File: config.mk
export PLATFORM = ihp-sg13g2
export DESIGN_NAME = stepper_motor_control_cpu_div_cell_flat
export DESIGN_NICKNAME = d
export VERILOG_FILES = /design/src/rtl/stepper_motor_control_cpu_div_cell_if.sv /design/src/rtl/stepper_motor_control_cpu_div_cell.sv /design/src/flat_wrapper.sv
export SDC_FILE = /design/constraint.sdc
export NUM_CORES = 1
export LEC_CHECK = 0
export ABC_AREA = 0
export BUFFER_PORTS_ARGS = -buffer_cell sg13g2_buf_2
export CAP_MARGIN = 10
export CORE_MARGIN = 20
export CORE_UTILIZATION = 40
export CTS_BUF_LIST = sg13g2_buf_4 sg13g2_buf_8
export DETAILED_ROUTE_END_ITERATION = 6
export GPL_TIMING_DRIVEN = 0
export PLACE_DENSITY = 0.63
export SLEW_MARGIN = 20
export SYNTH_ARGS = -nofsm -noshare
export SYNTH_HDL_FRONTEND = slang
export SYNTH_SLANG_ARGS = --single-unit
File: constraint.sdc
create_clock -name clk -period 3.1 [get_ports clk]
set_input_delay 0.155 -clock clk [delete_from_list [all_inputs] [get_ports clk]]
set_output_delay 0.155 -clock clk [all_outputs]
set_load 0.01 [all_outputs]
File: src/rtl/stepper_motor_control_cpu_div_cell_if.sv
// Divider request/response bundle between the M-stage control (master) and the divide cell (slave).
// Handshake: M_div_start is accepted only while M_div_busy=0; operands are sampled on that edge;
// M_div_done pulses for one cycle when M_div_quotient/M_div_remainder become valid.
interface stepper_motor_control_cpu_div_cell_if;
  logic [31:0] M_div_src1;
  logic [31:0] M_div_src2;
  logic        M_div_signed;
  logic        M_div_start;
  logic        M_div_busy;
  logic        M_div_done;
  logic [31:0] M_div_quotient;
  logic [31:0] M_div_remainder;

  modport master (
    output M_div_src1, M_div_src2, M_div_signed, M_div_start,
    input  M_div_busy, M_div_done, M_div_quotient, M_div_remainder
  );

  modport slave (
    input  M_div_src1, M_div_src2, M_div_signed, M_div_start,
    output M_div_busy, M_div_done, M_div_quotient, M_div_remainder
  );
endinterface

File: src/rtl/stepper_motor_control_cpu_div_cell.sv
// Iterative 32-bit radix-2 restoring divider, one quotient bit per clock, fixed 34-cycle latency.
// Optional macro CPU_DIV_SIGNED_EN compiles in two's-complement abs/negate handling.
module stepper_motor_control_cpu_div_cell (
  input  logic                                 clk,
  input  logic                                 reset,
  stepper_motor_control_cpu_div_cell_if.slave  div_if,
  output logic [1:0]                           dbg_state_o
);

  localparam logic [1:0] S_IDLE = 2'd0;
  localparam logic [1:0] S_RUN  = 2'd1;
  localparam logic [1:0] S_FIX  = 2'd2;

  logic [1:0]  state_q, state_d;
  logic [5:0]  cnt_q, cnt_d;
  logic [32:0] rem_q, rem_d;
  logic [31:0] quo_q, quo_d;
  logic [31:0] dvs_q, dvs_d;
  logic        qsign_q, qsign_d;
  logic        rsign_q, rsign_d;
  logic        dz_q, dz_d;
  logic        done_q, done_d;
  logic [31:0] quot_out_q, quot_out_d;
  logic [31:0] rem_out_q, rem_out_d;

  logic [31:0] a_mag, b_mag;
  logic        a_neg, b_neg;
  logic [32:0] shifted;
  logic [33:0] diff;
  logic [31:0] q_fin, r_fin;

  // Operand magnitudes and result signs; unsigned build treats everything as non-negative.
`ifdef CPU_DIV_SIGNED_EN
  assign a_neg = div_if.M_div_signed & div_if.M_div_src1[31];
  assign b_neg = div_if.M_div_signed & div_if.M_div_src2[31];
`else
  logic unused_signed;
  assign unused_signed = div_if.M_div_signed;
  assign a_neg = 1'b0;
  assign b_neg = 1'b0;
`endif
  assign a_mag = a_neg ? (~div_if.M_div_src1 + 32'd1) : div_if.M_div_src1;
  assign b_mag = b_neg ? (~div_if.M_div_src2 + 32'd1) : div_if.M_div_src2;

  assign shifted = {rem_q[31:0], quo_q[31]};
  assign diff    = {1'b0, shifted} - {2'b00, dvs_q};

  // Divide-by-zero: the magnitude path already leaves |src1| in the remainder, so re-applying the
  // dividend sign restores the original src1; only the quotient needs overriding.
  assign q_fin = dz_q ? 32'hFFFF_FFFF : (qsign_q ? (~quo_q + 32'd1) : quo_q);
  assign r_fin = rsign_q ? (~rem_q[31:0] + 32'd1) : rem_q[31:0];

  always_comb begin
    state_d    = state_q;
    cnt_d      = cnt_q;
    rem_d      = rem_q;
    quo_d      = quo_q;
    dvs_d      = dvs_q;
    qsign_d    = qsign_q;
    rsign_d    = rsign_q;
    dz_d       = dz_q;
    done_d     = 1'b0;
    quot_out_d = quot_out_q;
    rem_out_d  = rem_out_q;
    case (state_q)
      S_IDLE: begin
        if (div_if.M_div_start) begin
          quo_d   = a_mag;
          dvs_d   = b_mag;
          qsign_d = a_neg ^ b_neg;
          rsign_d = a_neg;
          dz_d    = (div_if.M_div_src2 == 32'd0);
          rem_d   = 33'd0;
          cnt_d   = 6'd0;
          state_d = S_RUN;
        end
      end
      S_RUN: begin
        if (!diff[33]) begin
          rem_d = diff[32:0];
          quo_d = {quo_q[30:0], 1'b1};
        end else begin
          rem_d = shifted;
          quo_d = {quo_q[30:0], 1'b0};
        end
        cnt_d = cnt_q + 6'd1;
        if (cnt_q == 6'd31) state_d = S_FIX;
      end
      S_FIX: begin
        quot_out_d = q_fin;
        rem_out_d  = r_fin;
        done_d     = 1'b1;
        state_d    = S_IDLE;
      end
      default: state_d = S_IDLE;
    endcase
  end

  always_ff @(posedge clk or posedge reset) begin
    if (reset) begin
      state_q    <= S_IDLE;
      cnt_q      <= 6'd0;
      rem_q      <= 33'd0;
      quo_q      <= 32'd0;
      dvs_q      <= 32'd0;
      qsign_q    <= 1'b0;
      rsign_q    <= 1'b0;
      dz_q       <= 1'b0;
      done_q     <= 1'b0;
      quot_out_q <= 32'd0;
      rem_out_q  <= 32'd0;
    end else begin
      state_q    <= state_d;
      cnt_q      <= cnt_d;
      rem_q      <= rem_d;
      quo_q      <= quo_d;
      dvs_q      <= dvs_d;
      qsign_q    <= qsign_d;
      rsign_q    <= rsign_d;
      dz_q       <= dz_d;
      done_q     <= done_d;
      quot_out_q <= quot_out_d;
      rem_out_q  <= rem_out_d;
    end
  end

  assign div_if.M_div_busy      = (state_q != S_IDLE);
  assign div_if.M_div_done      = done_q;
  assign div_if.M_div_quotient  = quot_out_q;
  assign div_if.M_div_remainder = rem_out_q;
  assign dbg_state_o            = state_q;

endmodule

File: src/flat_wrapper.sv
// flat-port wrapper written by rule: the top's interface ports become plain ports
module stepper_motor_control_cpu_div_cell_flat 
  (clk, reset, dbg_state_o, div_if_M_div_src1, div_if_M_div_src2, div_if_M_div_signed, div_if_M_div_start, div_if_M_div_busy, div_if_M_div_done, div_if_M_div_quotient, div_if_M_div_remainder);
  stepper_motor_control_cpu_div_cell_if div_if_i ();
  input  logic clk;
  input  logic reset;
  output logic [1:0] dbg_state_o;
  input wire logic [$bits(div_if_i.M_div_src1)-1:0] div_if_M_div_src1;
  input wire logic [$bits(div_if_i.M_div_src2)-1:0] div_if_M_div_src2;
  input wire logic [$bits(div_if_i.M_div_signed)-1:0] div_if_M_div_signed;
  input wire logic [$bits(div_if_i.M_div_start)-1:0] div_if_M_div_start;
  output wire logic [$bits(div_if_i.M_div_busy)-1:0] div_if_M_div_busy;
  output wire logic [$bits(div_if_i.M_div_done)-1:0] div_if_M_div_done;
  output wire logic [$bits(div_if_i.M_div_quotient)-1:0] div_if_M_div_quotient;
  output wire logic [$bits(div_if_i.M_div_remainder)-1:0] div_if_M_div_remainder;
  assign div_if_i.M_div_src1 = div_if_M_div_src1;
  assign div_if_i.M_div_src2 = div_if_M_div_src2;
  assign div_if_i.M_div_signed = div_if_M_div_signed;
  assign div_if_i.M_div_start = div_if_M_div_start;
  assign div_if_M_div_busy = div_if_i.M_div_busy;
  assign div_if_M_div_done = div_if_i.M_div_done;
  assign div_if_M_div_quotient = div_if_i.M_div_quotient;
  assign div_if_M_div_remainder = div_if_i.M_div_remainder;
  stepper_motor_control_cpu_div_cell u_core (.clk(clk), .reset(reset), .div_if(div_if_i), .dbg_state_o(dbg_state_o));
endmodule
==> results.md, run 1 <==
- Peak clock frequency supported by timing: around 0.38 GHz
- Clock tree skew after final layout: 0.0243 ns
- Maximum clock path buffer count: 3
- Amount of wire on Metal4 after detailed routing: 1.37 mm
- PortBufs: around 130
- Arrival time of the worst setup path: 2.80 ns
- Fraction of the yosys area taken by sequential cells: between 40% and 50%
- Required time at the endpoint of the critical path: 3.26 ns
- Via count of the first global-routing pass: approximately 8.4k
- CTS H-Tree Depth: 5
- Reg2Reg Setup Slack: 0.46 ns
- Hold violation total from the final report: 0
- Post-route clock period utilization: a little under nine tenths
- Highest fanout seen on the critical path: 8
- Crit-path cells: xnor2_1 > nand3_1 > a221oi_1 > nor2_2 > o21ai_1 > or3_1 > buf_8 > a221oi_1 > a21oi_2 > buf_8 > buf_1 > nand3_1 > xor2_1 > o21ai_1
- Path class of the lowest-slack min-delay path: in2reg
- Total of endpoints with negative setup slack in the final report: 0
- Growth of design area from synthesis to finish: 18.9%
- Fraction of final layout cells with drive strength greater than 1: about 17%
- Clock-pin transition on the worst setup and hold timing paths: 0.03 ns
- DRC Markers: 0
- Final antenna diode count: 0
- Maximum ir drop on the vdd rail: 12800 uV
- Max-cap check violation count: 0
- Half-perimeter wire length of the detailed placement result: 31.8 mm
- Gr ovfl total: 0
- Per-instance average area after synthesis: 16.3 sq um
- Total Wirelength: 40.3 mm
- Number of clock buffers inserted by TritonCTS: 49
- Number of top-level design ports: 136
- Static leakage: between 1000 and 1500 nW
- Area enclosed by the die boundary: 0.0606 sq mm
- Wl on Metal2: about 21 mm
- Share of cell area taken by muxes after synthesis: under 10%
- Hold Path Depth: 2
- Number of max-fanout violations in the final report: 1
- Maximum number of pins on one net before global-route repair: 17
- Number of detailed-routing iterations run before antenna repair: 4
- Area fraction in and, or, nand and nor cells after synthesis: 18.6%
- Net total in the final layout: 1390
- Final critical-path required period: 2.64 ns
- Setup Fix Bufs, Post-CTS: 0
- Critical Path Start Type: flop
- Slowest cell on the critical path: sg13g2_o21ai_1
- Via count normalized by instance count: 6.19
- XOR/XNOR Fraction of Synth Area: 4.44%
- Crit Path Category: reg2reg
- Vias after detailed routing: 8234
- Failing checks: fanout limit
- Synthesized netlist cell count: between 1k and 1.5k
- Number of synthesis warnings: 1
- Clock Latency Late Sink: 0.32 ns
- Setup Total Neg Slack: 0 ns
- Main combinational cell family by area after synthesis: simple AND/OR/NAND/NOR gates
- Count of different cell masters after synthesis: 35
- Antenna violation net count after detailed routing: 0
- Number of design-rule violations left by the first detailed-router iteration: 364
- Root cell of the clock tree: sg13g2_buf_8
- Core box area: 0.0413 sq mm
- Global-route wire length before repair: slightly above 60 mm
- Chip Height: 246 um
- Worst Tran Pin Value: 0.354 ns
- Most used flip-flop cell after synthesis: sg13g2_dfrbpq_1
- Area fraction in compound gates after synthesis: approximately 14%
- Clk sinks: 170
- Synth Register Bits: 170
- Number of tap instances: 0
- Area of the mapped netlist: 0.0170 sq mm
- Power density of the placed cells: 563 mW/mm^2
- Largest stage delay on the critical path: around 0.25 ns
- Reg2Reg Depth: 14
- Routability congestion estimate from global placement: 0.528
- Kind of capture point of the worst setup path: flop
- CTS tree: done
- Detailed-route wire length per cell: 30.3 um
- Final Slew Violations: 0
- Num rows: between 50 and 60
- Result of the run: complete, but fails checks
- Die span in x: about 250 um
- GRT Overall Usage: 8.78%
- Initial standard-cell utilization of the core: 41.2%
- Detailed-routed wire length on Metal3: 18.4 mm
- Antenna violations before repair: 0
- Final Hold Slack: 0.0538 ns
- Unrepaired setup endpoints after global routing: no
- Max-slew headroom at the worst pin: 85.9%
- Total nets after synthesis: 1113
==> path summary, 6_finish.rpt <==
check	from	to
min	div_if_M_div_src2[30]	u_core.dvs_q[30]
max	u_core.dvs_q[15]	u_core.rem_q[14]
max in group asynchronous	reset	u_core.div_if.M_div_quotient[11]
min in group asynchronous	reset	u_core.rem_q[6]
max reg2reg	u_core.dvs_q[15]	u_core.rem_q[14]
min reg2reg	u_core.div_if.M_div_remainder[31]	u_core.div_if.M_div_remainder[31]
==> logic make-up after synthesis <==
family                    Yosys count
xor gates and xnor gates           52
DFF                               170
AOI/OAI and AO/OA                 242
muxes                              57
and+or+nand+nor                   350
buffers and inverters             174
==> power by group <==
| group | internal (mW) | switching [mW] |
|---|---|---|
| Combinational | 2.22 | 2.61 |
| Clock | 1.17 | 0.673 |
| Sequential | 4.36 | 0.346 |
| Total | 7.75 | 3.63 |
==> sequential cells by signal, summed over array words and instances, names as in the netlist <==
signal	cells
u_core.div_if.M_div_quotient	32
u_core.div_if.M_div_remainder	32
u_core.dvs_q	32
u_core.quo_q	32
u_core.rem_q	32
u_core.cnt_q	6
u_core.dbg_state_o	2
u_core.div_if.M_div_done	1
u_core.dz_q	1
==> cell usage after synthesis (all sizes together), types with 8 or more instances <==
cell | number | share of area (%)
dfrbpq | 170 | 49
buf | 98 | 5.4
a21oi | 95 | 5.2
o21ai | 91 | 4.9
nand2 | 81 | 3.5
inv | 76 | 2.4
mux2 | 57 | 6.1
nor3 | 51 | 2.7
and2 | 41 | 2.2
nand2b | 31 | 1.7
nand3 | 30 | 1.6
nor2b | 30 | 1.6
nor2 | 29 | 1.3
xnor2 | 29 | 2.5
xor2 | 23 | 2.0
a22oi | 22 | 1.4
a221oi | 19 | 1.6
nor4 | 19 | 1.4
a21o | 15 | 1.1
nand4 | 13 | 0.83
or2 | 8 | 0.43
==> cell usage in the layout, fill, tap and decap left out, types with 2 or more instances in the layout <==
master	instances
sg13g2_dfrbpq_1	170
sg13g2_buf_1	149
sg13g2_buf_2	147
sg13g2_a21oi_1	92
sg13g2_o21ai_1	91
sg13g2_inv_1	85
sg13g2_nand2_1	81
sg13g2_buf_8	57
sg13g2_mux2_1	57
sg13g2_nor3_1	51
sg13g2_and2_1	41
sg13g2_nand2b_1	30
sg13g2_nand3_1	30
sg13g2_xnor2_1	29
sg13g2_nor2b_1	28
sg13g2_nor2_1	28
sg13g2_xor2_1	23
sg13g2_a22oi_1	22
sg13g2_a221oi_1	19
sg13g2_nor4_1	16
sg13g2_a21o_1	14
sg13g2_nand4_1	13
sg13g2_dlygate4sd3_1	13
sg13g2_or2_1	8
sg13g2_buf_4	7
sg13g2_nand3b_1	7
sg13g2_or4_1	4
sg13g2_nor4_2	3
sg13g2_a21oi_2	3
sg13g2_and4_1	3
sg13g2_nor2b_2	2
sg13g2_or3_1	2
==> area by class of cell <==
class / instances / area [sq um]
multi-input combinational: 701 / 7360
buffer: 98 / 916
timing repair buffer: 226 / 2000
clock inverter: 10 / 54.4
fill: 2419 / 21000
inverter: 76 / 415
clock buffer: 49 / 1160
sequential: 170 / 8330
==> metal layers <==
| layer | track usage, % | vias up | part of all wire (%) |
|---|---|---|---|
| Metal2 | 21.1 | 3752 | 51 |
| Metal5 | 0 | - | 0.0099 |
| Metal1 | - | 4271 | - |
| Metal4 | 0.257 | 2 | 3.4 |
| Metal3 | 14.5 | 209 | 46 |
==> per-stage QoR <==
step	total power, mW	setup slack (ns)	util [%]	instances	instance area (sq um)
after floorplan	8.23	1.20	-	1045	17000
after global routing	12.1	0.218	49.0	1330	20200
after global placement	9.30	0.522	44.2	1179	18200
final	11.4	0.460	49.0	1330	20200
after CTS	11.4	0.440	48.5	1317	20000
after detailed placement	9.52	0.481	45.6	1258	18800
==> critical path: cells and delay by family (launching register included) <==
family | cells | cell delay [ns]
AOI/OAI and AO/OA | 5 | 0.93
and+or+nand+nor | 4 | 0.56
buffers and inverters | 3 | 0.45
xor gates and xnor gates | 2 | 0.34
DFF | 1 | 0.23
==> timing repair <==
| action | 4_1_cts | 5_1_grt |
|---|---|---|
| resized for setup | 0 | 0 |
| endpoints found under the hold margin | 0 | 13 |
| hold buffers | 0 | 13 |
Note: power is estimated with default switching activity, not from simulation.
==> run 2, diff against run 1 <==
Settings changed: CELL_PAD_IN_SITES_DETAIL_PLACEMENT set to 1, CELL_PAD_IN_SITES_GLOBAL_PLACEMENT set to 1, GPL_TIMING_DRIVEN 0 to unset, PLACE_DENSITY 0.63 to 0.76.
==> run 2 against run 1 <==
Effect of this change: the run still ends with fanout limit unresolved; hold slack got worse by 0.0043 ns; non-clock buffer count decreased by 90; first-iteration DRC count down 23%; design area shrank 4.8%; sequential cell count stayed put; critical endpoint is now u_core.rem_q[23]; largest cell class unchanged; largest power group is now registers.
==> results.md, run 2 (synthesis gave the netlist of run 1 again) <==
- Final antenna diode count: 0
- Reg2Reg Setup Slack: 0.56 ns
- Antenna violations before repair: 0
- Reg2Reg Depth: 12
- Fraction of final layout cells with drive strength greater than 1: 15.8%
- Most common cell after layout, fill and taps aside: sg13g2_dfrbpq_1
- CTS H-Tree Depth: 5
- Growth of design area from synthesis to finish: 13.2%
- Setup Total Neg Slack: 0 ns
- Amount of wire on Metal4 after detailed routing: roughly 370 um
- Clk sinks: 170
- Number of top-level design ports: 136
- Failing checks: fanout limit
- Peak clock frequency supported by timing: 0.393 GHz
- Initial standard-cell utilization of the core: 41.2%
- Clock tree skew after final layout: ~0.011 ns
- Reg2reg end: u_core.rem_q[23]
- Num rows: 53
- Clock Latency Late Sink: 0.31 ns
- Number of placed instances, taps included: 1181
- Crit-path cells: nor2b_2 > a221oi_1 > o21ai_1 > a21o_2 > a21oi_2 > or3_1 > a221oi_1 > a21o_1 > buf_1 > nor4_2 > nor4_2 > nand3_1
- Max layer used: Metal5
- Arrival time of the worst setup path: 2.72 ns
- Post-layout utilization of the core: 46.7%
- Path class of the lowest-slack min-delay path: in2reg
- Crit Reg-Reg Startpoint: u_core.dvs_q[0]
- Net total in the final layout: about 1.3k
- Number of tap instances: 0
- Wl on Metal2: 19.7 mm
- Detailed-routed wire length on Metal3: 16.6 mm
- Cts-stage hold buffer count: 0
- Largest stage delay on the critical path: roughly 0.30 ns
- Final worst setup slack: about 0.56 ns
- Final critical-path required period: 2.54 ns
- Max-cap check violation count: 0
- Worst slack after detailed placement: 0.561 ns
- Area enclosed by the die boundary: 0.0606 sq mm
- Maximum ir drop on the vdd rail: 12000 uV
- Number of max-fanout violations in the final report: 1
- Power density of the placed cells: 568 mW/mm^2
- Worst Tran Pin Value: 0.487 ns
- DRC Markers: 0
- Total Wirelength: 36.7 mm
- Antenna violation net count after detailed routing: 0
- Number of clock buffers inserted by TritonCTS: a little under 50
- Commonest non-fill, non-tap cells in the layout: sg13g2_dfrbpq_1, sg13g2_buf_2, sg13g2_buf_1
- Post-route clock period utilization: 82.0%
- Static leakage: ~1400 nW
- Maximum clock path buffer count: 3
- Resized cells post-CTS: 0
- Core box area: 0.0413 sq mm
- Setup Fix Bufs, Post-CTS: 0
- Crit path capture: u_core.rem_q[23]
- Total of endpoints with negative setup slack in the final report: 0
- Routability congestion estimate from global placement: 0.522
- Via count normalized by instance count: 6.22
- Maximum number of pins on one net before global-route repair: 17
- Highest fanout seen on the critical path: 8
- Number of design-rule violations left by the first detailed-router iteration: 280
- Hold violation total from the final report: 0
- Root cell of the clock tree: sg13g2_buf_8
- Crit Path Category: reg2reg
- CTS tree: done
- Global-route wire length before repair: slightly below 60 mm
- Clock-pin transition on the worst setup and hold timing paths: 0.03 ns
- Kind of capture point of the worst setup path: flop
- Final non-filler cell total: 1240
- Chip Height: 246 um
- Final Slew Violations: 0
- Max-slew headroom at the worst pin: 80.6%
- Crit path launch: u_core.dvs_q[0]
- Via count of the first global-routing pass: roughly 8.3k
- Half-perimeter wire length of the detailed placement result: between 20 and 30 mm
- Unrepaired setup endpoints after global routing: no
- Result of the run: complete, but fails checks
- Critical Path Start Type: flop
- Detailed-route wire length per cell: 29.6 um
- Die span in x: 246 um
- Vias after detailed routing: around 7.7k
- Slowest cell on the critical path: sg13g2_a221oi_1
- GRT Overall Usage: around 8%
- PortBufs: 134
- Gr ovfl total: 0
- Required time at the endpoint of the critical path: roughly 3.3 ns
- Number of detailed-routing iterations run before antenna repair: 4
-- run 2: power breakdown --
group / switching (mW) / total [mW] / internal, mW
combinational: 2.21 / 4.12 / 1.91
clock: 0.674 / 1.84 / 1.17
sequential: 0.616 / 4.98 / 4.37
total: 3.50 / 10.9 / 7.44
-- run 2: area by class of cell --
cell class,instances,area (sq um)
Clock buffer,49,1160
Timing Repair Buffer,234,1940
Fill cell,2816,22000
Sequential cell,170,8330
Multi-Input combinational cell,701,7360
Inverter,76,415
Clock inverter,10,54.4
-- run 2: layer usage --
| layer | vias up | track usage, % |
|---|---|---|
| Metal4 | 2 | 0.121 |
| Metal5 | - | 0 |
| Metal2 | 3550 | 19.4 |
| Metal3 | 71 | 13.1 |
| Metal1 | 4089 | - |
-- run 2: critical path: cells and delay by family, from the launching register on --
kind	cells	cell delay, ns
AND/OR/NAND/NOR	5	0.67
flip-flops	1	0.20
AO/OA/AOI/OAI	6	1.31
buffers and inverters	1	0.23
-- run 2: per-stage QoR --
stage	total power [mW]	hold WS, ns	instance area, sq um
floorplan	8.23	0.262	17000
global route	11.7	0.0196	19300
finish	10.9	0.0496	19300
global placement	8.94	0.273	18000
CTS	11.0	0.0313	19300
detailed placement	9.11	0.278	18000
-- run 2: worst min path at each step --
stage	from	end	slack [ns]	depth (start not counted)
CTS	div_if_M_div_src2[10]	u_core.dvs_q[10]	0.03	2
floorplan	u_core.rem_q[1]	u_core.rem_q[1]	0.26	2
finish	div_if_M_div_src2[14]	u_core.dvs_q[14]	0.05	2
global placement	u_core.div_if.M_div_remainder[1]	u_core.div_if.M_div_remainder[1]	0.27	2
detailed placement	u_core.rem_q[1]	u_core.rem_q[1]	0.28	2
global route	div_if_M_div_src2[10]	u_core.dvs_q[10]	0.02	2
==> run 3, diff against run 2 <==
Settings changed: PLACE_DENSITY 0.76 to 0.73.
Clock period 3.1 ns to 2.6 ns, I/O delays scaled along.
==> run 3 against run 2 <==
Effect of this change: clock skew is 0.0020 ns lower; clock power up 19%; sequential cell count unchanged; highest routed layer unchanged; the run still ends with fanout limit unresolved; largest cell class unchanged; first-iteration DRC count down 4.6%.
==> results.md, run 3 (synthesis gave the netlist of run 1 again) <==
- Result of the run: complete, but fails checks
- Failing checks: fanout limit
- Amount of wire on Metal4 after detailed routing: 428 um
- Total Wirelength: roughly 36 mm
- Core box area: 0.0413 sq mm
- Number of clock buffers inserted by TritonCTS: 49
- Maximum number of pins on one net before global-route repair: 17
- Initial standard-cell utilization of the core: between 40% and 50%
- Required time at the endpoint of the critical path: 2.78 ns
- PortBufs: 134
- CTS tree: done
- Via count of the first global-routing pass: 8387
- Most common cell after layout, fill and taps aside: sg13g2_dfrbpq_1
- Arrival time of the worst setup path: approximately 2.5 ns
- Slowest cell on the critical path: sg13g2_dfrbpq_1
- Via count normalized by instance count: 6.15
- Total power of the final layout: between 10 and 15 mW
- Root cell of the clock tree: sg13g2_buf_8
- Growth of design area from synthesis to finish: 14.5%
- Number of top-level design ports: 136
- Gr ovfl total: 0
- Worst Tran Pin Value: 0.406 ns
- Multi-input logic area: 0.00736 sq mm
- Number of design-rule violations left by the first detailed-router iteration: 267
- Die span in x: 246 um
- Layout fillers: 2823
- Clk sinks: 170
- Vias after detailed routing: 7764
- Max-slew headroom at the worst pin: 83.8%
- Post-route clock period utilization: ~90%
- DRC Markers: 0
- Critical Path Start Type: flop
- Final antenna diode count: 0
- Number of max-fanout violations in the final report: 1
- Clock-pin transition on the worst setup and hold timing paths: 0.03 ns
- Chip Height: 246 um
- Number of tap instances: 0
- Resized cells post-CTS: 0
- Maximum ir drop on the vdd rail: 16800 uV
- Path class of the lowest-slack min-delay path: in2reg
- Maximum clock path buffer count: 3
- Static leakage: 1360 nW
- Area enclosed by the die boundary: 0.0606 sq mm
- Antenna violation net count after detailed routing: 0
- Detailed-routed wire length on Metal3: 16.8 mm
- Setup Total Neg Slack: 0 ns
- Commonest non-fill, non-tap cells in the layout: sg13g2_dfrbpq_1, sg13g2_buf_2, sg13g2_buf_1
- Kind of capture point of the worst setup path: flop
- GRT Overall Usage: 7.96%
- Highest fanout seen on the critical path: 7
- Half-perimeter wire length of the detailed placement result: 28.7 mm
- Routability congestion estimate from global placement: 0.515
- Global-route wire length before repair: 57.4 mm
- Largest stage delay on the critical path: roughly 0.25 ns
- Num rows: 53
- CTS H-Tree Depth: 5
- Wl on Metal2: approximately 19 mm
- Final Slew Violations: 0
- Crit-path cells: xnor2_1 > nand3_1 > a221oi_1 > nor2_2 > o21ai_1 > or3_1 > a221oi_1 > a21o_1 > buf_1 > nand3_1 > nand4_1 > a21o_1
- Fraction of final layout cells with drive strength greater than 1: ~16%
- Peak clock frequency supported by timing: ~0.43 GHz
- Power density of the placed cells: 672 mW/mm^2
- Final critical-path required period: between 2 and 2.5 ns
- Total of endpoints with negative setup slack in the final report: 0
- FF/Latch Area: between 0.008 and 0.009 sq mm
- Net total in the final layout: 1322
- Unrepaired setup endpoints after global routing: no
- Hold violation total from the final report: 0
- Number of detailed-routing iterations run before antenna repair: 4
- Max-cap check violation count: 0
- Detailed-route wire length per cell: 28.9 um
- Clock tree skew after final layout: 0.00872 ns
- Crit Path Category: reg2reg
- Clock Latency Late Sink: between 0.3 and 0.4 ns
- Antenna violations before repair: 0
-- run 3: layout make-up --
cell class	count	share of cell area [%]
timing repair buffer	256	11.1
clock inverter	10	0.279
clock buffer	49	5.93
inverter	76	2.13
sequential	170	42.7
multi-input combinational	701	37.8
-- run 3: power breakdown --
group          total, mW  internal, mW  switching (mW)
Combinational       5.00          2.34            2.66
Sequential          5.91          5.21           0.707
Clock               2.19          1.39           0.797
-- run 3: stage by stage --
| stage | cell area [sq um] | setup WS, ns | std cells | utilization [%] | hold WS [ns] |
|---|---|---|---|---|---|
| 6_report | 19500 | 0.255 | 1262 | 47.2 | 0.0257 |
| 3_3_place_gp | 18200 | 0.252 | 1196 | 44.0 | 0.274 |
| 2_1_floorplan | 17000 | 0.697 | 1045 | - | 0.261 |
| 3_5_place_dp | 18200 | 0.232 | 1196 | 44.0 | 0.278 |
| 5_1_grt | 19500 | 0.00897 | 1262 | 47.2 | 0.00115 |
| 4_1_cts | 19400 | 0.219 | 1255 | 47.0 | 0.00483 |
-- run 3: timing repair --
item,CTS,global route
setup buffers,0,1
endpoints found under the setup margin,0,4
hold buffers,0,6
hold endpoints to repair,0,6
-- run 3: final timing paths --
check,slack (ns),to,cells after the start,start
setup reg to reg,0.25,u_core.rem_q[19],12,u_core.rem_q[14]
hold reg to reg,0.28,u_core.div_if.M_div_remainder[4],2,u_core.div_if.M_div_remainder[4]
max in group asynchronous,1.66,u_core.quo_q[21],6,reset
hold / removal,0.03,u_core.dvs_q[6],2,div_if_M_div_src2[6]
min in group asynchronous,0.25,u_core.cnt_q[5],3,reset
setup / recovery,0.25,u_core.rem_q[19],12,u_core.rem_q[14]
-- run 3: worst max-delay path: cells and delay by family (launching register included) --
| kind | cells | cell delay [ns] |
|---|---|---|
| buffers and inverters | 1 | 0.15 |
| DFF | 1 | 0.25 |
| AOI/OAI and AO/OA | 5 | 0.94 |
| xor gates and xnor gates | 1 | 0.23 |
| and+or+nand+nor | 5 | 0.65 |
-- run 3: metal layers --
metal   part of all wire [%]  GRT usage [%]
Metal4                   1.2              0
Metal2                    53           19.2
Metal5                  0.13              0
Metal3                    46           13.2
